This run uses the IHP SG13G2 PDK with a modified .lib file. The gates' delay, capacitance and power values were changed, so the results differ from those of the original IHP SG13G2. The other PDK files (.lef, .gds, wire RC) are unchanged.

<file path="src/rtl/accum_ctrl_pkg.sv">
// rtl/accum_ctrl_pkg.sv - states, widths and helpers shared by the accumulation buffer controller
package accum_ctrl_pkg;

  typedef enum logic [2:0] {
    IDLE,
    FILL,
    SWITCH,
    OVERLAP,
    DRAIN,
    FIN
  } state_e;

  localparam int DEF_DATA_WIDTH = 64;
  localparam int DEF_NUM_OC     = 4;
  localparam int OUT_WIDTH      = DEF_DATA_WIDTH / DEF_NUM_OC;

  // Bits needed to count 0..value-1, never less than one bit.
  function automatic int clog2(input int value);
    int width;
    width = 1;
    while ((1 << width) < value) width = width + 1;
    return width;
  endfunction

endpackage

</file>
<file path="src/rtl/accum_rd_valid_pipe.sv">
// rtl/accum_rd_valid_pipe.sv - read-valid delay line tracking drain reads in flight
module accum_rd_valid_pipe #(
  parameter int DEPTH = 2
) (
  input  logic clk,
  input  logic rst_n,
  input  logic valid_i,
  output logic valid_o,
  output logic in_flight_o
);

  logic [DEPTH-1:0] stage_q;
  logic [DEPTH-1:0] stage_d;

  // A new read enters stage 0 while older reads move one stage toward the output.
  always_comb begin
    stage_d    = stage_q << 1;
    stage_d[0] = valid_i;
  end

  // Reset doubles as the synchronous clear that squashes reads still in the pipe.
  always_ff @(posedge clk) begin
    if (!rst_n) stage_q <= '0;
    else        stage_q <= stage_d;
  end

  assign valid_o     = stage_q[DEPTH-1];
  assign in_flight_o = |stage_q;

endmodule

</file>
<file path="src/rtl/accum_buffer_controller.sv">
// rtl/accum_buffer_controller.sv - double-buffer fill/drain sequencer; ACCUM_CTRL_PERF_EN adds perf_stall_cnt
module accum_buffer_controller
  import accum_ctrl_pkg::*;
#(
  parameter int DATA_WIDTH      = 64,
  parameter int BANK_ADDR_WIDTH = 32,
  parameter int NUM_OC          = 4,
  parameter int RD_LATENCY      = 2,
  parameter int TILE_CNT_WIDTH  = 16
) (
  input  logic                       clk,
  input  logic                       rst_n,
  input  logic                       start,
  input  logic [BANK_ADDR_WIDTH-1:0] num_words,
  input  logic [TILE_CNT_WIDTH-1:0]  num_tiles,
  input  logic                       acc_valid,
  output logic                       acc_ready,
  output logic                       wen,
  output logic [BANK_ADDR_WIDTH-1:0] wadr,
  output logic                       ren_out,
  output logic [BANK_ADDR_WIDTH-1:0] radr_out,
  output logic                       switch_banks,
  input  logic                       out_ready,
  output logic                       out_valid,
  output logic                       busy,
  output logic                       done
`ifdef ACCUM_CTRL_PERF_EN
  ,
  output logic [31:0]                perf_stall_cnt
`endif
);

  localparam int SUB_W = clog2(NUM_OC);
  localparam logic [SUB_W-1:0] SUB_LAST = SUB_W'(NUM_OC - 1);

  // A buffer word must split evenly into NUM_OC output subwords.
  if ((DATA_WIDTH % NUM_OC) != 0) begin : g_bad_data_width
    $error("DATA_WIDTH must be a multiple of NUM_OC");
  end

  state_e                     state_q, state_d;
  logic [BANK_ADDR_WIDTH-1:0] num_words_q, fill_cnt_q, drain_adr_q, last_adr;
  logic [TILE_CNT_WIDTH-1:0]  num_tiles_q, tile_cnt_q;
  logic [TILE_CNT_WIDTH:0]    tiles_after_switch;
  logic [SUB_W-1:0]           sub_cnt_q;
  logic                       fill_done_q, drain_done_q, zero_done_q;
  logic                       start_ok, start_zero, more_tiles, draining, fin_pulse, in_flight;

  assign start_ok           = start && (num_words != '0) && (num_tiles != '0);
  assign start_zero         = start && !start_ok;
  assign last_adr           = num_words_q - 1'b1;
  assign tiles_after_switch = {1'b0, tile_cnt_q} + 1'b1;
  assign more_tiles         = tiles_after_switch < {1'b0, num_tiles_q};

  assign wen      = acc_valid && acc_ready;
  assign wadr     = fill_cnt_q;
  assign ren_out  = draining && out_ready && !drain_done_q;
  assign radr_out = drain_adr_q;
  assign done     = fin_pulse || zero_done_q;

  // State register.
  always_ff @(posedge clk) begin
    if (!rst_n) state_q <= IDLE;
    else        state_q <= state_d;
  end

  // Next state and per-state control: which side fills, which drains, when banks swap.
  always_comb begin
    state_d      = state_q;
    acc_ready    = 1'b0;
    draining     = 1'b0;
    switch_banks = 1'b0;
    busy         = 1'b0;
    fin_pulse    = 1'b0;
    case (state_q)
      IDLE: begin
        if (start_ok) state_d = FILL;
      end
      FILL: begin
        busy      = 1'b1;
        acc_ready = !fill_done_q;
        if (fill_done_q) state_d = SWITCH;
      end
      SWITCH: begin
        busy         = 1'b1;
        switch_banks = 1'b1;
        state_d      = more_tiles ? OVERLAP : DRAIN;
      end
      OVERLAP: begin
        busy      = 1'b1;
        acc_ready = !fill_done_q;
        draining  = 1'b1;
        if (fill_done_q && drain_done_q && !in_flight) state_d = SWITCH;
      end
      DRAIN: begin
        busy     = 1'b1;
        draining = 1'b1;
        if (drain_done_q && !in_flight) state_d = FIN;
      end
      FIN: begin
        fin_pulse = 1'b1;
        state_d   = IDLE;
      end
      default: state_d = IDLE;
    endcase
  end

  // Run parameters plus fill/drain counters; counters saturate at the last address
  // and a done flag marks completion, so addresses never pass num_words-1.
  always_ff @(posedge clk) begin
    if (!rst_n) begin
      num_words_q  <= '0;
      num_tiles_q  <= '0;
      tile_cnt_q   <= '0;
      fill_cnt_q   <= '0;
      fill_done_q  <= 1'b0;
      drain_adr_q  <= '0;
      sub_cnt_q    <= '0;
      drain_done_q <= 1'b0;
      zero_done_q  <= 1'b0;
    end else begin
      zero_done_q <= (state_q == IDLE) && start_zero;
      if ((state_q == IDLE) && start_ok) begin
        num_words_q  <= num_words;
        num_tiles_q  <= num_tiles;
        tile_cnt_q   <= '0;
        fill_cnt_q   <= '0;
        fill_done_q  <= 1'b0;
        drain_adr_q  <= '0;
        sub_cnt_q    <= '0;
        drain_done_q <= 1'b0;
      end else if (state_q == SWITCH) begin
        tile_cnt_q   <= tile_cnt_q + 1'b1;
        fill_cnt_q   <= '0;
        fill_done_q  <= 1'b0;
        drain_adr_q  <= '0;
        sub_cnt_q    <= '0;
        drain_done_q <= 1'b0;
      end else begin
        if (wen) begin
          if (fill_cnt_q == last_adr) fill_done_q <= 1'b1;
          else                        fill_cnt_q  <= fill_cnt_q + 1'b1;
        end
        if (ren_out) begin
          if (sub_cnt_q == SUB_LAST) begin
            sub_cnt_q <= '0;
            if (drain_adr_q == last_adr) drain_done_q <= 1'b1;
            else                         drain_adr_q  <= drain_adr_q + 1'b1;
          end else begin
            sub_cnt_q <= sub_cnt_q + 1'b1;
          end
        end
      end
    end
  end

  accum_rd_valid_pipe #(
    .DEPTH(RD_LATENCY)
  ) u_rd_valid_pipe (
    .clk        (clk),
    .rst_n      (rst_n),
    .valid_i    (ren_out),
    .valid_o    (out_valid),
    .in_flight_o(in_flight)
  );

`ifdef ACCUM_CTRL_PERF_EN
  logic [31:0] perf_q;

  // Saturating count of overlap cycles where one side has finished and waits on the other.
  always_ff @(posedge clk) begin
    if (!rst_n) begin
      perf_q <= '0;
    end else if ((state_q == IDLE) && start_ok) begin
      perf_q <= '0;
    end else if ((state_q == OVERLAP) && (fill_done_q ^ drain_done_q) && (perf_q != '1)) begin
      perf_q <= perf_q + 1'b1;
    end
  end

  assign perf_stall_cnt = perf_q;
`endif

endmodule

</file>
<file path="config.mk">
export PLATFORM = ihp-sg13g2
export DESIGN_NAME = accum_buffer_controller
export DESIGN_NICKNAME = d
export VERILOG_FILES = /design/src/rtl/accum_ctrl_pkg.sv /design/src/rtl/accum_rd_valid_pipe.sv /design/src/rtl/accum_buffer_controller.sv
export SDC_FILE = /design/constraint.sdc
export NUM_CORES = 1
export LEC_CHECK = 0
export BUFFER_PORTS_ARGS = -buffer_cell sg13g2_buf_4
export CAP_MARGIN = 20
export CELL_PAD_IN_SITES_DETAIL_PLACEMENT = 1
export CELL_PAD_IN_SITES_GLOBAL_PLACEMENT = 2
export CORE_MARGIN = 24
export CORE_UTILIZATION = 35
export DETAILED_ROUTE_END_ITERATION = 7
export GPL_TIMING_DRIVEN = 0
export LIB_FILES = /design/modified/sg13g2_stdcell_typ_1p20V_25C.lib
export PLACE_DENSITY = 0.87
export SYNTH_ARGS = -nofsm -noshare
export SYNTH_HDL_FRONTEND = slang
export SYNTH_SLANG_ARGS = --single-unit
</file>
<file path="constraint.sdc">
create_clock -name clk -period 1.2 [get_ports clk]
set_clock_uncertainty 0.1 [all_clocks]
set_input_delay 0.36 -clock clk [delete_from_list [all_inputs] [get_ports clk]]
set_output_delay 0.36 -clock clk [all_outputs]
set_load 0.05 [all_outputs]
</file>
<file path="ihp-sg13g2_excerpts/config.mk">
# From ihp-sg13g2/config.mk (excerpt)
# The design's config.mk overrides what is set with ?=.
export DONT_USE_CELLS += \
sg13g2_lgcp_1 \
sg13g2_sighold \
sg13g2_slgcp_1 \
sg13g2_dfrbp_2
export MIN_ROUTING_LAYER    ?= Metal2
export MAX_ROUTING_LAYER    ?= Metal5
</file>
<file path="ihp-sg13g2_excerpts/tech.lef">
# From ihp-sg13g2/lef/sg13g2_tech.lef (excerpt)
LAYER Metal1
  TYPE ROUTING ;
  DIRECTION HORIZONTAL ;
  PITCH 0.42 ;
  WIDTH 0.16 ;
END Metal1
LAYER Metal2
  TYPE ROUTING ;
  DIRECTION VERTICAL ;
  PITCH 0.48 ;
  WIDTH 0.20 ;
END Metal2
LAYER Metal3
  TYPE ROUTING ;
  DIRECTION HORIZONTAL ;
  PITCH 0.42 ;
  WIDTH 0.20 ;
END Metal3
LAYER Metal4
  TYPE ROUTING ;
  DIRECTION VERTICAL ;
  PITCH 0.48 ;
  WIDTH 0.20 ;
END Metal4
LAYER Metal5
  TYPE ROUTING ;
  DIRECTION HORIZONTAL ;
  PITCH 0.42 ;
  WIDTH 0.20 ;
END Metal5
# From ihp-sg13g2/lef/sg13g2_stdcell.lef (excerpt)
SITE CoreSite
  CLASS CORE ;
  SIZE 0.48 BY 3.78 ;
END CoreSite
</file>
<file path="ihp-sg13g2_excerpts/setRC.tcl">
# From ihp-sg13g2/setRC.tcl (excerpt)
# kohm/um and pF/um, for estimates until the routed wires are extracted.
set_layer_rc -layer Metal2 -resistance 2.53519E-03 -capacitance 1.69121E-04
set_layer_rc -layer Metal3 -resistance 1.54329E-03 -capacitance 1.82832E-04
set_layer_rc -layer Metal4 -resistance 6.31424E-04 -capacitance 1.66454E-04
set_layer_rc -layer Metal5 -resistance 6.84051E-04 -capacitance 8.57431E-05
set_wire_rc -signal -resistance 2.07259E-03 -capacitance 1.73072E-04
set_wire_rc -clock -resistance 2.48603E-03 -capacitance 1.44812E-04
</file>
<file path="ihp-sg13g2_excerpts/modified/cells.lib">
/* modified .lib: these are not the original PDK's values */
/* An excerpt, not the whole library; the values are the modified ones that the flow read. Cells:
   for some kinds of gate, the type with the most total area after synthesis of the first run. Some
   cells of the worst setup path after synthesis of the first run are included. Some of that path's
   arcs have their delay table, with only the index points near the path's slews and loads. Further
   tables are examples, with their first few index points only. Other cells, attributes and tables
   are omitted. */
/* /design/modified/sg13g2_stdcell_typ_1p20V_25C.lib (modified) */
library (sg13g2_stdcell_typ_1p20V_25C) {
  delay_model : table_lookup;
  capacitive_load_unit (1,pf);
  leakage_power_unit : "1pW";
  time_unit : "1ns";
  voltage_unit : "1V";
  input_threshold_pct_fall : 50;
  input_threshold_pct_rise : 50;
  nom_voltage : 1.2;
  output_threshold_pct_fall : 50;
  output_threshold_pct_rise : 50;
  slew_lower_threshold_pct_fall : 20;
  slew_lower_threshold_pct_rise : 20;
  slew_upper_threshold_pct_fall : 80;
  slew_upper_threshold_pct_rise : 80;
  power_lut_template (POWER_7x7ds1) {
    variable_1 : input_transition_time;
    variable_2 : total_output_net_capacitance;
  }
  lu_table_template (TIMING_DELAY_7x7ds1) {
    variable_1 : input_net_transition;
    variable_2 : total_output_net_capacitance;
  }
  power_lut_template (passive_POWER_7x1ds1) {
    variable_1 : input_transition_time;
  }
  cell (sg13g2_a21oi_1) {
    area : 9.072;
    cell_leakage_power : 256.428;
    pin (Y) {
      direction : "output";
      function : "!((A1*A2)+B1)";
      timing () {
        related_pin : "A2";
        timing_sense : negative_unate;
        timing_type : combinational;
        cell_rise (TIMING_DELAY_7x7ds1) {
          index_1 ("0.0186, 0.0966");
          index_2 ("0.001, 0.0234, 0.039");
          values ( \
            "0.0357146, 0.121193, 0.179919", \
            "0.0540309, 0.142764, 0.201581" \
          );
        }
      }
    }
    pin (A1) {
      direction : "input";
      capacitance : 0.00289336;
    }
    pin (A2) {
      direction : "input";
      capacitance : 0.00292751;
    }
    pin (B1) {
      direction : "input";
      capacitance : 0.00276316;
    }
  }
  cell (sg13g2_and2_1) {
    area : 9.072;
    cell_leakage_power : 207.791;
    pin (X) {
      direction : "output";
      function : "(A*B)";
    }
    pin (A) {
      direction : "input";
      capacitance : 0.00315277;
    }
    pin (B) {
      direction : "input";
      capacitance : 0.00314479;
    }
  }
  cell (sg13g2_and3_1) {
    area : 12.7008;
    pin (X) {
      direction : "output";
      function : "(A*B*C)";
      timing () {
        related_pin : "C";
        timing_sense : positive_unate;
        timing_type : combinational;
        cell_rise (TIMING_DELAY_7x7ds1) {
          index_1 ("0.3294, 0.6408");
          index_2 ("0.001, 0.0234");
          values ( \
            "0.103309, 0.148365", \
            "0.128902, 0.177475" \
          );
        }
      }
    }
    pin (A) {
      direction : "input";
      capacitance : 0.00314429;
    }
    pin (B) {
      direction : "input";
      capacitance : 0.00311787;
    }
    pin (C) {
      direction : "input";
      capacitance : 0.00312788;
    }
  }
  cell (sg13g2_buf_1) {
    area : 7.2576;
    cell_leakage_power : 247.11;
    pin (X) {
      direction : "output";
      function : "A";
      timing () {
        related_pin : "A";
        timing_sense : positive_unate;
        timing_type : combinational;
        cell_rise (TIMING_DELAY_7x7ds1) {
          index_1 ("0.0186, 0.0966");
          index_2 ("0.001, 0.0234, 0.039");
          values ( \
            "0.0288265, 0.0668827, 0.0921568", \
            "0.0481251, 0.0865522, 0.111867" \
          );
        }
      }
    }
    pin (A) {
      direction : "input";
      capacitance : 0.00258026;
    }
  }
  cell (sg13g2_dfrbpq_1) {
    area : 48.9888;
    cell_leakage_power : 796.405;
    pin (Q) {
      direction : "output";
      function : "IQ";
      timing () {
        related_pin : "CLK";
        timing_sense : non_unate;
        timing_type : rising_edge;
        cell_rise (TIMING_DELAY_7x7ds1) {
          index_1 ("0.0186, 0.0966");
          index_2 ("0.001, 0.0234, 0.039");
          values ( \
            "0.0984766, 0.13958, 0.166869", \
            "0.122146, 0.163612, 0.190974" \
          );
        }
      }
    }
    pin (CLK) {
      direction : "input";
      capacitance : 0.00271429;
      internal_power () {
        rise_power (passive_POWER_7x1ds1) {
          index_1 ("0.0186, 0.0966, 0.174");
          values ( \
            "0.0104945, 0.0101275, 0.0101526" \
          );
        }
      }
    }
    pin (D) {
      direction : "input";
      capacitance : 0.00139123;
    }
    pin (RESET_B) {
      direction : "input";
      capacitance : 0.00498493;
    }
    ff (IQ,IQN) {
      clear : "RESET_B'";
      clocked_on : "CLK";
      next_state : "D";
    }
  }
  cell (sg13g2_inv_1) {
    area : 5.4432;
    cell_leakage_power : 100.175;
    pin (Y) {
      direction : "output";
      function : "!(A)";
      timing () {
        related_pin : "A";
        timing_sense : negative_unate;
        timing_type : combinational;
        cell_fall (TIMING_DELAY_7x7ds1) {
          index_1 ("0.0186, 0.0966, 0.174");
          index_2 ("0.001, 0.0234, 0.039");
          values ( \
            "0.0117314, 0.0425674, 0.0628987", \
            "0.0234137, 0.0695315, 0.0917344", \
            "0.02974, 0.089618, 0.115741" \
          );
        }
      }
    }
    pin (A) {
      direction : "input";
      capacitance : 0.00324022;
    }
  }
  cell (sg13g2_mux2_1) {
    area : 18.144;
    cell_leakage_power : 362.118;
    pin (X) {
      direction : "output";
      function : "(!S*A0)+(S*A1)";
      timing () {
        related_pin : "A0";
        timing_sense : positive_unate;
        timing_type : combinational;
        cell_rise (TIMING_DELAY_7x7ds1) {
          index_1 ("0.0186, 0.0966, 0.174");
          index_2 ("0.001, 0.0234");
          values ( \
            "0.0575442, 0.108982", \
            "0.0834113, 0.135091", \
            "0.101014, 0.153344" \
          );
        }
      }
      internal_power () {
        related_pin : "S";
        rise_power (POWER_7x7ds1) {
          index_1 ("0.0186, 0.0966, 0.174");
          index_2 ("0.001, 0.0234, 0.039");
          values ( \
            "0.0139782, 0.0145643, 0.0146067", \
            "0.0138376, 0.014394, 0.0144839", \
            "0.0137895, 0.0142369, 0.0143317" \
          );
        }
      }
    }
    pin (A0) {
      direction : "input";
      capacitance : 0.00255811;
    }
    pin (A1) {
      direction : "input";
      capacitance : 0.00265384;
    }
    pin (S) {
      direction : "input";
      capacitance : 0.00464629;
    }
  }
  cell (sg13g2_nand3_1) {
    area : 9.072;
    cell_leakage_power : 191.807;
    pin (Y) {
      direction : "output";
      function : "!(A*B*C)";
    }
    pin (A) {
      direction : "input";
      capacitance : 0.00259179;
    }
    pin (B) {
      direction : "input";
      capacitance : 0.00270854;
    }
    pin (C) {
      direction : "input";
      capacitance : 0.00268125;
    }
  }
  cell (sg13g2_nand4_1) {
    area : 10.8864;
    pin (Y) {
      direction : "output";
      function : "!(A*B*C*D)";
      timing () {
        related_pin : "D";
        timing_sense : negative_unate;
        timing_type : combinational;
        cell_fall (TIMING_DELAY_7x7ds1) {
          index_1 ("0.0186, 0.0966, 0.174");
          index_2 ("0.001, 0.0234");
          values ( \
            "0.0439668, 0.138272", \
            "0.0576608, 0.153692", \
            "0.067045, 0.166121" \
          );
        }
      }
    }
    pin (A) {
      direction : "input";
      capacitance : 0.00258393;
    }
    pin (B) {
      direction : "input";
      capacitance : 0.00270931;
    }
    pin (C) {
      direction : "input";
      capacitance : 0.00272616;
    }
    pin (D) {
      direction : "input";
      capacitance : 0.00269941;
    }
  }
  cell (sg13g2_nor2_1) {
    area : 7.2576;
    cell_leakage_power : 180.773;
    pin (Y) {
      direction : "output";
      function : "!(A+B)";
    }
    pin (A) {
      direction : "input";
      capacitance : 0.00294946;
    }
    pin (B) {
      direction : "input";
      capacitance : 0.00283149;
    }
  }
  cell (sg13g2_nor3_1) {
    area : 9.072;
    pin (Y) {
      direction : "output";
      function : "!(A+B+C)";
      timing () {
        related_pin : "B";
        timing_sense : negative_unate;
        timing_type : combinational;
        cell_rise (TIMING_DELAY_7x7ds1) {
          index_1 ("0.0186, 0.0966");
          index_2 ("0.039, 0.0648, 0.108");
          values ( \
            "0.223811, 0.347679, 0.555192", \
            "0.239814, 0.364078, 0.571962" \
          );
        }
      }
    }
    pin (A) {
      direction : "input";
      capacitance : 0.00292065;
    }
    pin (B) {
      direction : "input";
      capacitance : 0.00293159;
    }
    pin (C) {
      direction : "input";
      capacitance : 0.0028118;
    }
  }
  cell (sg13g2_o21ai_1) {
    area : 9.072;
    cell_leakage_power : 173.497;
    pin (Y) {
      direction : "output";
      function : "!((A1+A2)*B1)";
      timing () {
        related_pin : "A1";
        timing_sense : negative_unate;
        timing_type : combinational;
        cell_rise (TIMING_DELAY_7x7ds1) {
          index_1 ("0.0186, 0.0966, 0.174");
          index_2 ("0.001, 0.0234, 0.039");
          values ( \
            "0.0554784, 0.18561, 0.274717", \
            "0.0791391, 0.212507, 0.301848", \
            "0.0945237, 0.235525, 0.325193" \
          );
        }
      }
      internal_power () {
        related_pin : "B1";
        rise_power (POWER_7x7ds1) {
          index_1 ("0.0186, 0.0966, 0.174");
          index_2 ("0.001, 0.0234");
          values ( \
            "0.00155353, 0.00202463", \
            "0.00141284, 0.00180812", \
            "0.00154886, 0.00167542" \
          );
        }
      }
    }
    pin (A1) {
      direction : "input";
      capacitance : 0.00394471;
    }
    pin (A2) {
      direction : "input";
      capacitance : 0.0039085;
    }
    pin (B1) {
      direction : "input";
      capacitance : 0.00375527;
    }
  }
  cell (sg13g2_or3_1) {
    area : 12.7008;
    cell_leakage_power : 251.161;
    pin (X) {
      direction : "output";
      function : "(A+B+C)";
      timing () {
        related_pin : "C";
        timing_sense : positive_unate;
        timing_type : combinational;
        cell_fall (TIMING_DELAY_7x7ds1) {
          index_1 ("0.0186, 0.0966");
          index_2 ("0.001, 0.0234");
          values ( \
            "0.0754688, 0.125531", \
            "0.0946743, 0.145173" \
          );
        }
      }
    }
    pin (A) {
      direction : "input";
      capacitance : 0.00228292;
    }
    pin (B) {
      direction : "input";
      capacitance : 0.00222431;
    }
    pin (C) {
      direction : "input";
      capacitance : 0.00211471;
    }
  }
  cell (sg13g2_tiehi) {
    area : 7.2576;
    cell_leakage_power : 106.261;
    pin (L_HI) {
      direction : "output";
      function : "1";
    }
  }
  cell (sg13g2_xnor2_1) {
    area : 14.5152;
    cell_leakage_power : 414.854;
    pin (Y) {
      direction : "output";
      function : "!(A^B)";
      timing () {
        related_pin : "A";
        timing_sense : non_unate;
        timing_type : combinational;
        cell_rise (TIMING_DELAY_7x7ds1) {
          index_1 ("0.0186, 0.0966");
          index_2 ("0.001, 0.0234, 0.039");
          values ( \
            "0.0315497, 0.108121, 0.160281", \
            "0.0475239, 0.126778, 0.17915" \
          );
        }
      }
    }
    pin (A) {
      direction : "input";
      capacitance : 0.0059591;
    }
    pin (B) {
      direction : "input";
      capacitance : 0.00539361;
    }
  }
}
</file>
(results with the modified .lib)
* Use of the excerpt's cells after synthesis of the first run
** Instances and area
- dfrbpq_1 :: count 138, area 6760.5 um2
- mux2_1 :: count 66, area 1197.5 um2
- o21ai_1 :: count 106, area 961.6 um2
- a21oi_1 :: count 98, area 889.1 um2
- or3_1 :: count 66, area 838.3 um2
- and2_1 :: count 79, area 716.7 um2
- nand3_1 :: count 70, area 635.0 um2
- buf_1 :: count 86, area 624.2 um2
- nor2_1 :: count 72, area 522.5 um2
- xnor2_1 :: count 36, area 522.5 um2
- nand4_1 :: count 47, area 511.7 um2
- inv_1 :: count 52, area 283.0 um2
- nor3_1 :: count 28, area 254.0 um2
- and3_1 :: count 19, area 241.3 um2
- tiehi :: count 1, area 7.3 um2
- other types (17) :: count 335, area 3755.4 um2
- all cells :: count 1299, area 18720.6 um2

* Cell delays on the worst setup path before layout of the first run
No wires, ideal clock.
** Start of the path
- Kind :: in2reg
- Arrival at the input port :: 0.3600 ns
** Arcs
- inv_1 :: pins A -> Y, transitions rise -> fall, slew at the input 0.0000 ns, fanout 1, output load 0.0029 pF, cell delay 0.0113 ns
- nor3_1 :: pins B -> Y, transitions fall -> rise, slew at the input 0.0074 ns, fanout 6, output load 0.0674 pF, cell delay 0.3578 ns
- and3_1 :: pins C -> X, transitions rise -> rise, slew at the input 0.4695 ns, fanout 1, output load 0.0026 pF, cell delay 0.1182 ns
- buf_1 :: pins A -> X, transitions rise -> rise, slew at the input 0.0220 ns, fanout 4, output load 0.0107 pF, cell delay 0.0461 ns
- buf_1 :: pins A -> X, transitions rise -> rise, slew at the input 0.0309 ns, fanout 10, output load 0.0280 pF, cell delay 0.0775 ns
- nand4_1 :: pins D -> Y, transitions rise -> fall, slew at the input 0.0710 ns, fanout 2, output load 0.0057 pF, cell delay 0.0733 ns
- or3_1 :: pins C -> X, transitions fall -> fall, slew at the input 0.0623 ns, fanout 1, output load 0.0029 pF, cell delay 0.0905 ns
- a21oi_1 :: pins A2 -> Y, transitions fall -> rise, slew at the input 0.0232 ns, fanout 1, output load 0.0014 pF, cell delay 0.0382 ns
** At the end point
- Data arrival time :: 1.1729 ns
- Data required time :: 1.0253 ns
- Slack :: -0.1476 ns

(results with the modified .lib)
==> results of run 1 <==
-- metrics by stage --
stage / area (sq um) / std cells / util
2_1_floorplan: 19800 / 1436 / -
3_3_place_gp: 21600 / 1558 / 0.412
3_5_place_dp: 22100 / 1628 / 0.421
4_1_cts: 25400 / 1745 / 0.485
5_1_grt: 26200 / 1787 / 0.500
6_report: 26200 / 1787 / 0.500
-- final cells by class --
class                           instances  area [sq um]
Timing Repair Buffer                  311          4320
Sequential cell                       138          6790
Multi-Input combinational cell        983         10800
Inverter                               52           290
Fill cell                            3612         26200
Tie cell                              138          1000
Clock buffer                           60          1600
Buffer                                105          1380
-- kinds of logic (layout without fill, tap and decap cells) --
family,Yosys count,after routing,share of synthesized area
AO/OA/AOI/OAI,242,242,0.125
AND/OR/NAND/NOR,615,615,0.324
XOR/XNOR,60,60,0.0465
flip-flops,138,138,0.361
buffers and inverters,177,528,0.0782
other,1,138,0.000388
multiplexers,66,66,0.0640
-- layout by cell type (no fill, tap or decap), types with 42 or more instances in the layout --
cell type,instances
sg13g2_a21oi_1,84
sg13g2_and2_1,78
sg13g2_buf_1,189
sg13g2_buf_16,42
sg13g2_buf_4,128
sg13g2_buf_8,76
sg13g2_dfrbpq_1,124
sg13g2_inv_1,50
sg13g2_mux2_1,66
sg13g2_nand2_1,75
sg13g2_nand3_1,70
sg13g2_nand4_1,47
sg13g2_nor2_1,63
sg13g2_o21ai_1,106
sg13g2_or3_1,66
sg13g2_tiehi,138
-- timing repair --
item / 4_1_cts / 5_1_grt
pin swaps: 98 / 73
setup buffers: 77 / 55
setup endpoints to repair: 131 / 106
endpoints found under the hold margin: 0 / 0
resized for setup: 197 / 59
-- report_power, final --
group          total (mW)  internal (mW)  switching (mW)
Clock                5.62           3.66            1.96
Combinational        2.16           1.10            1.06
Sequential           6.14           6.08          0.0656
Total                13.9           10.8            3.08
-- worst max-delay path by stage --
stage	to
final	radr_out[11]
after global routing	wadr[22]
after CTS	wadr[22]
after detailed placement	wadr[25]
after global placement	wadr[25]
after floorplan	wadr[11]
-- per-layer routing --
| metal | vias to the layer above | wire length, um |
|---|---|---|
| Metal2 | 5173 | 30700 |
| Metal3 | 285 | 25200 |
| Metal4 | 2 | 1830 |
| Metal1 | 5540 | - |
| Metal5 | - | 22 |
-- registers in the layout, summed over array words and instances, names as in the netlist --
name	flops
drain_done_q	1
fill_done_q	1
num_tiles_q	16
num_words_q	32
radr_out	32
state_q	3
sub_cnt_q	2
tile_cnt_q	16
u_rd_valid_pipe.stage_q	2
wadr	32
zero_done_q	1
==> results, run 1 <==
- The flow ran to the end, but the final reports show violations.
- The checks that failed: max-fanout violations, negative setup slack.
- The launching point of the worst reg2reg path is num_words_q[15].
- Setup repair after global routing could not meet its margin everywhere.
- The Metal4 layer usage reported by global route is 0.00254.
- For this run, the number of Yosys warnings is 1.
- The slowest stage of the critical path belongs to the cell sg13g2_or4_1.
- IR analysis of the VDD net gives a maximum drop of 0.0119 V.
- In this run the static leakage power is 3110 nW.
- The setup TNS is -18.13 ns.
- Global routing finished with a remaining overflow of 0.
- Grouping stages by cell kind, the critical path spends the most delay in simple AND/OR/NAND/NOR gates.
- The number of vias per cell after detailed routing is about 6.2.
- The die covers slightly below 80000 sq um.
- STA classifies the critical path startpoint as a register.
- The fraction of the yosys area taken by sequential cells is 0.361.
- The via count of the first global-routing pass is roughly 11000.
- The count of buffering cells on the critical path with inverters included is 8.
- The most utilized layer in the global route result is Metal2.
- Measured along the x axis, the die boundary spans around 280 um.
- The highest net fanout along the worst path is 8.
- The H-tree was split into 5 levels.
- STA puts the critical path data arrival time at ~1.5 ns.
- The total power divided by cell area is 532 nW/um^2.
- The startpoint identified for the worst hold timing path is u_rd_valid_pipe.stage_q[0].
- The endpoint kind of the worst setup timing path is a register.
- The number of placed I/O pins is roughly 120.
- The count of final max-slew check failures is 0.
- The critical register-to-register path endpoint is radr_out[11].
- The worst-case headroom to the max-slew limit is 0.889.
- The number of antenna violations at the first check in global routing came to 0.
- In the routed design, unresolved DRC markers number 0.
- The detail-routed net length per standard cell is roughly 32 um.
- In the finished design, the share of the clock period the worst path needs comes to 1.25.
- The count of clock tree sinks is between 100 and 150.
- The cell at the root of the clock tree is sg13g2_buf_8.
- The wire-length estimate of the detail-placed layout is approximately 44 mm.
- The y dimension of the die is 279 um.
- The Metal3 track demand over resource is 0.151.
- The clock buffer count from CTS is 49.
- The worst hold path belongs to the class register to register.
- The hold path endpoint is u_rd_valid_pipe.stage_q[1].
- The transition at the pin with the smallest max-transition slack is 0.278 ns.
- Hold timing on the final database bottoms out at a slack of roughly 0.07 ns.
- After detailed routing, the total wire length is 57.8 mm.
- The smallest setup slack after layout is -0.299 ns.
- The most common cell type on the critical path is sg13g2_buf_16.
- The repair_antennas step left the layout with diodes totalling 0.
- The worst setup path is of the register to register kind.
- The number of DRC violations after detailed-routing iteration 0 is 610.
- The register-to-register setup slack is -0.30 ns.
- In this run, distinct cell masters in the synthesized netlist total 32.
- The post-synthesis instance total is 1299.
- The maximum clock rate is 667 MHz.
- The cell with the most instances after synthesis is sg13g2_dfrbpq_1.
- The clock transition time at the flip-flop clock pins of the worst setup and hold paths is about 0.020 ns.
- The total chip power is approximately 14 mW.
- Prior to clock tree synthesis, the placed netlist has a worst setup slack of -0.813 ns.
- At the later pin of the worst-skew pair, clock insertion delay measures roughly 0.21 ns.
- The smallest clock period supported by the final layout is computed as ~1.5 ns.
- The TritonCTS clock tree is done.
- In this run the cell area of the synthesized design comes to ~19000 sq um.
- The row count is 60.
- Counting along the longest clock path gives a buffer depth of 3.
- The routed layout has 11000 vias.
- Along the worst hold path, the cell count comes to 1.
- In this run, post-CTS hold repair placed 0 buffers.
- For this run, global-route usage on Metal2 was measured as 0.235.
- In this run the remaining antenna-violating nets after routing total 0.
- The design received a total of 0 well taps at floorplan.
- The cell count along the critical path is 17.
- The critical path starts at num_words_q[15].
- The final-report hold violation count is 0.
- Traced cell by cell, the critical path runs through or4_1, or4_1, buf_8, buf_16, buf_16, buf_8, or2_1, a21oi_2, nand4_1, nor4_2, and4_1, buf_8, buf_16, buf_16, buf_16, o21ai_1, a21oi_1.
- Counting instances in the post-synthesis netlist gives the leading cell types as sg13g2_dfrbpq_1, sg13g2_o21ai_1, sg13g2_a21oi_1.
- For this run, the total global-route usage over all layers was measured as 0.0950.
- The iteration count of the initial detailed-routing pass is 5.
- The synthesized area divided by synthesized cell count is 14.4 sq um.
- The library cell with the largest summed area after synthesis is sg13g2_dfrbpq_1.
- Synthesis inferred around 140 register bits.
- The global placement routability congestion is around 0.51.
- The first global-routing pass estimated ~84 mm of wire.
- The predominant post-synthesis flop cell is sg13g2_dfrbpq_1.
- The count of port buffers added during placement is roughly 120.
- STA puts the critical path data required time at roughly 1.2 ns.
- The area share of the leading cell type in the synthesized netlist is 0.361.
- The largest single stage delay on the critical path is ~0.16 ns.
- The final number of setup-violating endpoints is 71.
- The share of final-layout standard cells stronger than drive strength 1 is 0.204.
- The largest net degree at the start of global routing is 17.
- After the last flow step, the layout net total stands at around 1800.
- In this run the standard cell core region covers between 50000 and 60000 sq um.
- Ranked by total cell area, the synthesized netlist is headed by sg13g2_dfrbpq_1, sg13g2_mux2_1, sg13g2_o21ai_1.
- The number of max-fanout violations in the final report was 1.
- The total of max-cap violations is 0.
- The worst register-to-register path has a depth of 17.
- The initial utilization of the core area, before any placement, comes to 0.358.
- The area growth from synthesis to layout is 39.8%.
(Power assumes the default switching activity.)
==> inputs of run 2 (changes only) <==
clock period = 1.3 ns   (was 1.2 ns; I/O delays follow)
(results with the modified .lib)
==> run 2 against run 1 <==
The flow still finishes with violations (max-fanout violations, negative setup slack). Clock-buffer cell count down 1. Sequential power down 7.7%. Hold slack worse by 0.0041 ns. Die area unchanged. Core utilization down 0.99 points. First-iteration DRC count up 6.7%. Wire length down 1.8%. Worst setup slack better by 0.055 ns. Total power down 8.4%. Register-to-register slack better by 0.05 ns. Critical path type unchanged. Critical endpoint is now wadr[17]. Largest cell class unchanged. Largest power group unchanged.
==> results, run 2 (same netlist as run 1, synthesis figures left out) <==
- The run finished, with violations left.
- The checks that failed: max-fanout violations, negative setup slack.
- The count of nets after finishing came to 1796 (-1.9%).
- The iteration count of the initial detailed-routing pass is 4 (-1).
- The detail-routed net length per standard cell is 32.4 um (+0.24%).
- The worst vdd rail ir drop is 0.00684 V (-42%).
- The cell leakage power was 3160 nW (+1.6%).
- The total of max-cap violations was 0 (unchanged).
- The transition at the pin with the smallest max-transition slack is 0.298 ns (+0.0204 ns).
- The via count of the first global-routing pass was 11085 (-0.054%).
- The sequential cell area is 6770 sq um (-0.21%).
- The startpoint-to-endpoint class of the critical path is register to register.
- The detailed placement HPWL is 43.7 mm (+0.25%).
- The worst hold slack is 0.0643 ns (-0.00409 ns).
- The arrival time of the worst setup path came to 1.57 ns (+0.04 ns).
- The kind of cell with the highest combined delay along the critical path is simple AND/OR/NAND/NOR gates.
- The clock latency reported for the late side of the worst-skew pair was 0.21 ns (about the same).
- The total die area is 78000 sq um (unchanged).
- The wire length of the first global-routing pass is 83.8 mm (-0.87%).
- The total overflow reported by the global router is 0 (unchanged).
- The count of clock tree sinks is 138 (unchanged).
- The clock transition time at the flip-flop clock pins of the worst setup and hold paths is 0.01 ns (about the same).
- The area of the core is 52400 sq um (unchanged).
- The number of tap cells inserted is 0 (unchanged).
- The number of antenna violations at the first check in global routing is 0 (unchanged).
- Compared with the post-synthesis result, the final layout area differs by 37.0%.
- The time the worst path needs with I/O delays and setup is 1.54 ns (+0.0452 ns).
- The detailed-route wire length was 56.8 mm (-1.8%).
- The smallest setup slack after layout was -0.245 ns (+0.0548 ns).
- The final number of setup-violating endpoints is 66 (-7.0%).
- The endpoint kind of the worst setup timing path is a register.
- The total power divided by cell area is 497 nW/um^2 (-6.6%).
- The global-route usage over all layers is 0.0939 (-0.00108).
- The count of buffering cells on the critical path with inverters included came to 8 (unchanged).
- The diode insertion count for antenna repair is 0 (unchanged).
- Setup repair after global routing could not meet its margin everywhere.
- The initial core utilization is 0.358 (unchanged).
- The final critical-path share of the clock period came to 1.19 (-0.0613).
- The number of placed I/O pins came to 124 (unchanged).
- By instance count, the cell type seen most on the critical path is sg13g2_buf_16.
- The placed cell count came to 1628 (unchanged).
- The row count is 60 (unchanged).
- The count of port buffers added during placement was 122 (unchanged).
- The number of max-fanout violations in the final report is 1 (unchanged).
- The TritonCTS clock tree is done.
- The sort of element at the start of the critical path is a register.
- The highest cell delay on the worst timing path was 0.14 ns (-0.02 ns).
- The count of final max-slew check failures is 0 (unchanged).
- The y dimension of the die is 279 um (unchanged).
- The path class of the tightest hold or removal check is register to register.
- The final non-filler cell area came to 25600 sq um (-2.0%).
- The clock buffer count from CTS is 49 (unchanged).
- The chip width is 279 um (unchanged).
- The area of the multi-input gates is 10800 sq um (-0.17%).
- For this design, the slowest cell found on the critical path is sg13g2_or4_1.
- Walking the worst path, the cells encountered are buf_2, buf_4, or3_1, buf_2, or4_1, buf_1, nor3_2, mux2_1, a22oi_1, nand4_1, nor4_2, buf_8, buf_16, buf_16, buf_16, o21ai_1, a21oi_1.
- The required arrival time at the worst endpoint is 1.33 ns (+0.10 ns).
- The leading cell type in the layout, fill and taps excluded is sg13g2_buf_1.
- The detailed-route via count is 10892 (-0.98%).
- The number of vias per cell after detailed routing is 6.22 (+1.1%).
- The highest net fanout along the worst path came to 8 (unchanged).
- The count of nets left with antenna violations after detail routing was 0 (unchanged).
- The number of remaining DRC errors is 0 (unchanged).
- The total chip power was 12.8 mW (-8.4%).
- The worst-case headroom to the max-slew limit is 0.881 (-0.00812).
- The final standard cell utilization of the core is 0.490 (-0.00994).
- The largest net degree at the start of global routing is 17 (unchanged).
- The number of DRC violations after detailed-routing iteration 0 was 651 (+6.7%).
- The top cell types in the final layout, fill and taps aside, are sg13g2_buf_1, sg13g2_tiehi, sg13g2_buf_4.
- The layout filler cell count is 3617 (+0.14%).
- The deepest clock path buffer count was 3 (unchanged).
- The share of final-layout standard cells stronger than drive strength 1 was 0.197 (-0.00722).
- The cell at the root of the clock tree is sg13g2_buf_8.
- The maximum clock rate was 647 MHz (-2.9%).
- The global placement routability congestion is 0.493 (-3.0%).
- The area after detailed placement is 22000 sq um (-0.28%).
- The number of H-tree levels is 5 (unchanged).
- The non-filler instance count after layout came to 1751 (-2.0%).
- The final-report hold violation count was 0 (unchanged).
- The number of buffers added to fix hold violations after cts was 0 (unchanged).
[run 2: cell count changes in the layout (fill, tap and decap cells not counted), moves of 4 or more]
cell | previous run | this run
sg13g2_buf_1 | 189 | 158
sg13g2_buf_8 | 76 | 58
sg13g2_dfrbpq_1 | 124 | 132
sg13g2_nor2_2 | 9 | 5
sg13g2_dfrbpq_2 | 14 | 6
sg13g2_buf_4 | 128 | 137
sg13g2_buf_2 | 41 | 45
sg13g2_nor2_1 | 63 | 67
[run 2: final cells by class]
class / count / share of cell area
Inverter: 52 / 0.0111
Tie cell: 138 / 0.0391
Sequential cell: 138 / 0.264
Multi-Input combinational cell: 983 / 0.420
Clock buffer: 59 / 0.0622
Timing Repair Buffer: 267 / 0.149
Buffer: 114 / 0.0542
[run 2: stage by stage]
stage / setup TNS (ns) / worst slack (ns)
floorplan: 0 / 0.0123
global placement: -46.40 / -0.547
detailed placement: -57.36 / -0.719
CTS: -11.66 / -0.214
global route: -17.42 / -0.305
finish: -12.48 / -0.245
[run 2: what timing repair did]
action | in CTS | in global routing
cloned | 0 | 0
pin swaps | 93 | 86
resized for setup | 143 | 68
setup buffers | 47 | 28
endpoints found under the setup margin | 106 | 82
[run 2: path summary, 6_finish.rpt]
path | from | endpoint | slack, ns | cells after the start
worst max-delay path | num_words_q[9] | wadr[17] | -0.24 | 17
worst min-delay path | u_rd_valid_pipe.stage_q[0] | u_rd_valid_pipe.stage_q[1] | 0.06 | 1
worst max register to register | num_words_q[9] | wadr[17] | -0.24 | 17
worst min register to register | u_rd_valid_pipe.stage_q[0] | u_rd_valid_pipe.stage_q[1] | 0.06 | 1
[run 2: worst register-to-register path, stage by stage (launching register included)]
cell,delay (ns)
sg13g2_dfrbpq_1,0.10
sg13g2_buf_2,0.05
sg13g2_buf_4,0.06
sg13g2_or3_1,0.09
sg13g2_buf_2,0.07
sg13g2_or4_1,0.14
sg13g2_buf_1,0.07
sg13g2_nor3_2,0.08
sg13g2_mux2_1,0.13
sg13g2_a22oi_1,0.05
sg13g2_nand4_1,0.09
sg13g2_nor4_2,0.13
sg13g2_buf_8,0.06
sg13g2_buf_16,0.04
sg13g2_buf_16,0.04
sg13g2_buf_16,0.04
sg13g2_o21ai_1,0.05
sg13g2_a21oi_1,0.07
[run 2: report_power, final]
group	switching [mW]	internal [mW]	total, mW
logic	0.964	0.958	1.92
registers	0.0576	5.61	5.67
clock network	1.79	3.37	5.16
total	2.81	9.94	12.8
[run 2: metal layers]
metal   up-vias  GRT usage  wire length [um]
Metal1     5461          -                 -
Metal2     5161      0.243             31300
Metal3      267      0.141             23500
Metal4        3    0.00271              2010
Metal5        -          0                22
